--- src/rtl/rom_arbiter_pkg.sv ---
// Shared definitions for the instruction-ROM arbiter: FSM encodings, defaults, master indices.
// Latency: n/a (types and constants only).
// Backpressure: n/a.
package rom_arbiter_pkg;

    // Sequencer states: one cycle to strobe the ROM, a bounded wait, one cycle to acknowledge.
    typedef enum logic [1:0] {
        ROM_ARB_IDLE = 2'd0,
        ROM_ARB_REQ  = 2'd1,
        ROM_ARB_WAIT = 2'd2,
        ROM_ARB_RESP = 2'd3
    } rom_arb_state_t;

    // Default number of WAIT cycles tolerated before an access is aborted.
    localparam int ROM_ARB_TIMEOUT = 15;

    // Master indices: 0 = CPU instruction fetch, 1 = debug/loader.
    localparam logic ROM_ARB_M0 = 1'b0;
    localparam logic ROM_ARB_M1 = 1'b1;

endpackage

--- src/rtl/rom_arbiter_rr_arb2.sv ---
// Two-input round-robin grant; on contention the master not granted last wins.
// Latency: combinational grant; last_grant updates on the clock edge that accepts a grant.
// Backpressure: grants are only taken (and history only updated) while en is high.
//
// Ports: clk, reset (sync, active high); req[1:0] request levels; en = caller is able to
// accept a grant this cycle; gnt_vld = some request present; gnt_idx = winning master.
module rr_arb2
    import rom_arbiter_pkg::*;
(
    input  logic       clk,
    input  logic       reset,
    input  logic [1:0] req,
    input  logic       en,
    output logic       gnt_vld,
    output logic       gnt_idx
);

    logic last_grant;

    always_comb begin
        gnt_vld = |req;
        gnt_idx = ROM_ARB_M0;
        if (req[0] && req[1]) begin
            gnt_idx = ~last_grant;
        end else if (req[1]) begin
            gnt_idx = ROM_ARB_M1;
        end
    end

    // Reset to M1 so that M0 wins the very first contention.
    always_ff @(posedge clk) begin
        if (reset) begin
            last_grant <= ROM_ARB_M1;
        end else if (en && gnt_vld) begin
            last_grant <= gnt_idx;
        end
    end

endmodule

--- src/rtl/rom_arbiter.sv ---
// Serialises two masters' reads onto the single-port instruction ROM with round-robin fairness.
// Latency: request-to-ack 3 cycles with an immediate ROM, 3+TIMEOUT cycles on timeout; 1 access / 4 cycles peak.
// Backpressure: masters hold req until their one-cycle ack; the ROM stalls via rdy_, bounded by TIMEOUT.
//
// Ports: clk, reset (sync, active high);
//   m0_/m1_ req, addr in; ack, err, rd_data out (registered, rd_data holds until the next ack);
//   rom_cs_, rom_as_ (active-low strobes, low for exactly one cycle per access), rom_addr out;
//   rom_rd_data, rom_rdy_ (active low, valid only while waiting) in.
module rom_arbiter
    import rom_arbiter_pkg::*;
#(
    parameter int ADDR_W  = 11,
    parameter int DATA_W  = 32,
    parameter int TIMEOUT = ROM_ARB_TIMEOUT
) (
    input  logic              clk,
    input  logic              reset,
    input  logic              m0_req,
    input  logic [ADDR_W-1:0] m0_addr,
    output logic              m0_ack,
    output logic              m0_err,
    output logic [DATA_W-1:0] m0_rd_data,
    input  logic              m1_req,
    input  logic [ADDR_W-1:0] m1_addr,
    output logic              m1_ack,
    output logic              m1_err,
    output logic [DATA_W-1:0] m1_rd_data,
    output logic              rom_cs_,
    output logic              rom_as_,
    output logic [ADDR_W-1:0] rom_addr,
    input  logic [DATA_W-1:0] rom_rd_data,
    input  logic              rom_rdy_
);

    // Sized to hold TIMEOUT itself; the counter stops there, so it can never wrap.
    localparam int              CNT_W   = $clog2(TIMEOUT + 1);
    localparam logic [CNT_W-1:0] CNT_MAX = CNT_W'(TIMEOUT);

    rom_arb_state_t    state_q;
    rom_arb_state_t    state_d;
    logic              arb_en;
    logic              gnt_vld;
    logic              gnt_idx;
    logic              gnt_q;
    logic [CNT_W-1:0]  cnt_q;
    logic              done;
    logic              done_err;
    logic [DATA_W-1:0] done_data;

    // Arbitrate only in IDLE: during an access (including RESP, where the acked
    // master still has req high) requests are not looked at.
    assign arb_en = (state_q == ROM_ARB_IDLE);

    rr_arb2 u_rr_arb2 (
        .clk     (clk),
        .reset   (reset),
        .req     ({m1_req, m0_req}),
        .en      (arb_en),
        .gnt_vld (gnt_vld),
        .gnt_idx (gnt_idx)
    );

    always_ff @(posedge clk) begin
        if (reset) begin
            state_q <= ROM_ARB_IDLE;
        end else begin
            state_q <= state_d;
        end
    end

    // Next state plus completion decode. ROM ready takes priority over the
    // timeout, so a response arriving in the last allowed cycle still succeeds.
    always_comb begin
        state_d   = state_q;
        done      = 1'b0;
        done_err  = 1'b0;
        done_data = '0;
        case (state_q)
            ROM_ARB_IDLE: begin
                if (gnt_vld) begin
                    state_d = ROM_ARB_REQ;
                end
            end
            ROM_ARB_REQ: begin
                state_d = ROM_ARB_WAIT;
            end
            ROM_ARB_WAIT: begin
                if (!rom_rdy_) begin
                    done      = 1'b1;
                    done_data = rom_rd_data;
                    state_d   = ROM_ARB_RESP;
                end else if (cnt_q == CNT_MAX) begin
                    done     = 1'b1;
                    done_err = 1'b1;
                    state_d  = ROM_ARB_RESP;
                end
            end
            ROM_ARB_RESP: begin
                state_d = ROM_ARB_IDLE;
            end
            default: begin
                state_d = ROM_ARB_IDLE;
            end
        endcase
    end

    // Registered ROM-side and master-side outputs.
    always_ff @(posedge clk) begin
        if (reset) begin
            gnt_q      <= ROM_ARB_M0;
            cnt_q      <= '0;
            rom_cs_    <= 1'b1;
            rom_as_    <= 1'b1;
            rom_addr   <= '0;
            m0_ack     <= 1'b0;
            m0_err     <= 1'b0;
            m0_rd_data <= '0;
            m1_ack     <= 1'b0;
            m1_err     <= 1'b0;
            m1_rd_data <= '0;
        end else begin
            // Strobes and acks are single-cycle pulses.
            rom_cs_ <= 1'b1;
            rom_as_ <= 1'b1;
            m0_ack  <= 1'b0;
            m1_ack  <= 1'b0;

            if ((state_q == ROM_ARB_IDLE) && gnt_vld) begin
                gnt_q    <= gnt_idx;
                rom_addr <= (gnt_idx == ROM_ARB_M1) ? m1_addr : m0_addr;
                rom_cs_  <= 1'b0;
                rom_as_  <= 1'b0;
            end

            if (state_q == ROM_ARB_REQ) begin
                cnt_q <= '0;
            end else if ((state_q == ROM_ARB_WAIT) && !done) begin
                cnt_q <= cnt_q + CNT_W'(1);
            end

            // Only the granted master's response registers move.
            if (done) begin
                if (gnt_q == ROM_ARB_M1) begin
                    m1_ack     <= 1'b1;
                    m1_err     <= done_err;
                    m1_rd_data <= done_data;
                end else begin
                    m0_ack     <= 1'b1;
                    m0_err     <= done_err;
                    m0_rd_data <= done_data;
                end
            end
        end
    end

endmodule

--- config.mk ---
export PLATFORM = ihp-sg13g2
export DESIGN_NAME = rom_arbiter
export DESIGN_NICKNAME = d
export VERILOG_FILES = /design/src/rtl/rom_arbiter_pkg.sv /design/src/rtl/rom_arbiter_rr_arb2.sv /design/src/rtl/rom_arbiter.sv
export SDC_FILE = /design/constraint.sdc
export NUM_CORES = 1
export LEC_CHECK = 0
export BUFFER_PORTS_ARGS = -buffer_cell sg13g2_buf_2
export CAP_MARGIN = 20
export CORE_MARGIN = 24
export CORE_UTILIZATION = 45
export CTS_CLUSTER_DIAMETER = 80
export DETAILED_ROUTE_END_ITERATION = 6
export PLACE_DENSITY = 0.68
export SLEW_MARGIN = 30
export SYNTH_ARGS = -nofsm -noshare
export SYNTH_HDL_FRONTEND = slang
export SYNTH_SLANG_ARGS = --single-unit
export TNS_END_PERCENT = 1
--- constraint.sdc ---
create_clock -name clk -period 1.17 [get_ports clk]
set_input_delay 0.117 -clock clk [delete_from_list [all_inputs] [get_ports clk]]
set_output_delay 0.117 -clock clk [all_outputs]
set_load 0.05 [all_outputs]
==> results.sh <==
export IMPL_period_minus_slack_ns=1.09
export IMPL_peakVddDrop_uv=15200
export IMPL_worst_path_stages=5
export IMPL_synth_top_area_share=0.466
export IMPL_synth_seq_cells=88
export IMPL_violations="max-fanout violations"
export IMPL_grt_max_degree=17
export IMPL_critPathMaxStageDelay_ns=0.20
export IMPL_crit_buf_inv=3
export IMPL_cpMaxStageDelayCell="dfrbpq_1"
export IMPL_yosys_area_top_type="dfrbpq_1"
export IMPL_p_leak_nw=565
export IMPL_n_fill_cell=1118
export IMPL_skew_ns=0.00647
export IMPL_syn2layout_area_growth_pct=30.4
export IMPL_p_per_area_mw_per_mm2=700
export IMPL_max_cap_viol_count=0
export IMPL_synth_main_ff_cell="dfrbpq_1"
export IMPL_required_ns=1.32
export IMPL_synth_distinct_cells=30
export IMPL_first_pass_iters=4
export IMPL_grt_overflow=0
export IMPL_slew_viol_final=0
export IMPL_worstHoldStart="m0_addr[0]"
export IMPL_critical_path_class="reg2reg"
export IMPL_worstMarginPinSlew_ns=0.204
export IMPL_final_hold_viol_count=0
export IMPL_drc=0
export IMPL_syn_avg_cell_area_um2=15.9
export IMPL_antenna_found_initial=0
export IMPL_finalSetupViolCount=0
export IMPL_via_per_inst=5.75
export IMPL_rr_startpoint="gnt_q"
export IMPL_ys_seq_area_frac=0.466
export IMPL_vias=4934
export IMPL_crit_chain="buf_1, buf_1, buf_1, o21ai_1, nand3_1"
export IMPL_hold_path_class="in2reg"
export IMPL_drt_initial_drc_count=299
export IMPL_hold_slack_ns=0.0120
export IMPL_nWellTaps=0
export IMPL_utilization=0.603
export IMPL_buffer_ports_inserted=139
export IMPL_crit_family="buffers and inverters"
export IMPL_yosys_top_cells_area="dfrbpq_1, nand3_1, mux2_1"
export IMPL_die_width_um=191
export IMPL_rsz0062_at_grt="no"
export IMPL_yosysWarnings=1
export IMPL_grtUsageTotal=0.0827
export IMPL_outcome="finished with violations"
export IMPL_ant_nets=0
export IMPL_synthesis_instances=583
export IMPL_rows=37
export IMPL_whs_path_depth=3
export IMPL_holdPathEnd="rom_addr[0]"
export IMPL_syn_area_mm2=0.00925
export IMPL_gp_congestion=0.566
export IMPL_die_h_um=191
export IMPL_wl_per_cell_um=26.4
export IMPL_drv_fanout=1
export IMPL_clk_latency_ns=0.30
export IMPL_grt_pass1_vias=4999
export IMPL_io_pins=140
export IMPL_cts_root_buf="buf_8"
export IMPL_postRouteWirelength_um=22700
export IMPL_crit_fanout=8
export IMPL_grt_pass1_wl_um=34800
export IMPL_core_mm2=0.0200
export IMPL_fmax_mhz=919
export IMPL_drive_above_1_share=0.220
export IMPL_cts_buffer_depth=2
export IMPL_timing_final_crit_share=0.930
export IMPL_rrSetupSlack_ns=0.08
export IMPL_fin_setup_tns_ns=0
export IMPL_htreeDepth=4
export IMPL_slew_headroom=0.919
export IMPL_post_dp_hpwl_um=18400
export IMPL_die_area_mm2=0.0366
export IMPL_cts_tree="built"
export IMPL_cp_data_arrival_time_ns=1.24
export IMPL_ff2ff_path_depth=5
export IMPL_numCtsBuffers=17
export IMPL_final_nets=911
export IMPL_start_util=0.462
export IMPL_antennaDiodeCount=0
export IMPL_crit_path_frequent_cell="buf_1"
export IMPL_path_clk_slew_ns=0.03
export IMPL_cts_sinks=88
export IMPL_r2r_end="m0_rd_data[19]"
export IMPL_critPathLaunchType="register"
export IMPL_crit_path_end_kind="register"
sequential cells by signal, indices dropped and copies added, names as in the netlist:
signal                cells
m0_rd_data               32
u_rr_arb2.last_grant      1
m1_err                    1
cnt_q                     4
rom_as_                   1
m1_rd_data               32
state_q                   2
m0_ack                    1
gnt_q                     1
rom_addr                 11
m1_ack                    1
m0_err                    1
what timing repair did:
item,4_1_cts,5_1_grt
hold endpoints to repair,2,1
hold buffers,2,1
gates resized for setup,0,1
setup endpoints to repair,0,1
setup buffers,0,0
routing by layer:
layer / up-vias / track usage / wire length (um)
Metal1: 2568 / - / -
Metal4: 5 / 0 / 549
Metal5: - / 0 / 6
Metal3: 120 / 0.128 / 10100
Metal2: 2241 / 0.211 / 12000
final cells by class:
type / instances / area [um^2] / share of cell area
clock buffers: 17 / 749 / 0.0621
clock inverters: 8 / 43.5 / 0.00361
inverters: 50 / 274 / 0.0227
multi-input cells: 379 / 3950 / 0.328
flip-flops and latches: 88 / 4310 / 0.357
tie cells: 88 / 639 / 0.0529
repair buffers: 228 / 2100 / 0.174
logic make-up after synthesis:
| logic type | count (synthesis) | share of synthesized area |
|---|---|---|
| AND/OR/NAND/NOR | 236 | 0.240 |
| buffers and inverters | 115 | 0.106 |
| AO/OA/AOI/OAI | 111 | 0.125 |
| flip-flops | 88 | 0.466 |
| multiplexers | 32 | 0.0628 |
| other | 1 | 0.000785 |
where the power goes:
group | internal, mW | total, mW | switching (mW)
registers | 4.29 | 4.36 | 0.0717
logic | 0.383 | 1.08 | 0.693
clock network | 2.06 | 3.02 | 0.951
total | 6.73 | 8.45 | 1.72
through the flow:
step           std cells  setup WS (ns)  power [mW]  area [um^2]
2_1_floorplan        670          0.258        5.10         9880
3_3_place_gp         830          0.149        5.44        11200
3_5_place_dp         830         0.0895        5.46        11200
4_1_cts              857         0.0985        8.50        12000
5_1_grt              858        0.00569        8.72        12100
6_report             858         0.0819        8.45        12100
Yosys cell counts, types with 2 or more instances:
cell / number
buf_4: 12
nand2_1: 3
nor3_1: 2
inv_1: 49
a21oi_1: 38
nor2b_1: 33
mux2_1: 32
dfrbpq_1: 88
or2_1: 2
o21ai_1: 46
and2_1: 15
buf_2: 26
nand2b_1: 36
nand4_1: 34
nand3_1: 99
a221oi_1: 26
buf_8: 6
nor2_1: 4
buf_1: 21
how the worst max path moves through the flow:
stage | from | end | slack [ns]
after CTS | cnt_q[1] | m0_rd_data[19] | 0.1
after detailed placement | cnt_q[1] | m0_rd_data[19] | 0.09
after global placement | cnt_q[1] | m1_rd_data[20] | 0.15
final | gnt_q | m0_rd_data[19] | 0.08
after floorplan | cnt_q[1] | m0_err | 0.26
after global routing | cnt_q[2] | m0_rd_data[10] | 0.006
placed cells by master, fill, tap and decap left out, types with 3 or more instances in the layout:
cell / synthesis / final
nor2_1: 4 / 4
nand4_1: 34 / 34
buf_2: 26 / 158
mux2_1: 32 / 32
buf_4: 12 / 4
nand2b_1: 36 / 36
buf_8: 6 / 7
and2_1: 15 / 15
a221oi_1: 26 / 26
dlygate4sd3_1: 0 / 3
dfrbpq_1: 88 / 88
o21ai_1: 46 / 46
nand3_1: 99 / 99
nand2_1: 3 / 3
a21oi_1: 38 / 38
buf_1: 21 / 57
buf_16: 0 / 16
tiehi: 1 / 88
nor2b_1: 33 / 33
inv_1: 49 / 57
tightest hold or removal path: stages:
cell and delay [ns]:
buf_2 0.06, o21ai_1 0.04, a221oi_1 0.05
Power figures use the tool's default switching activity.
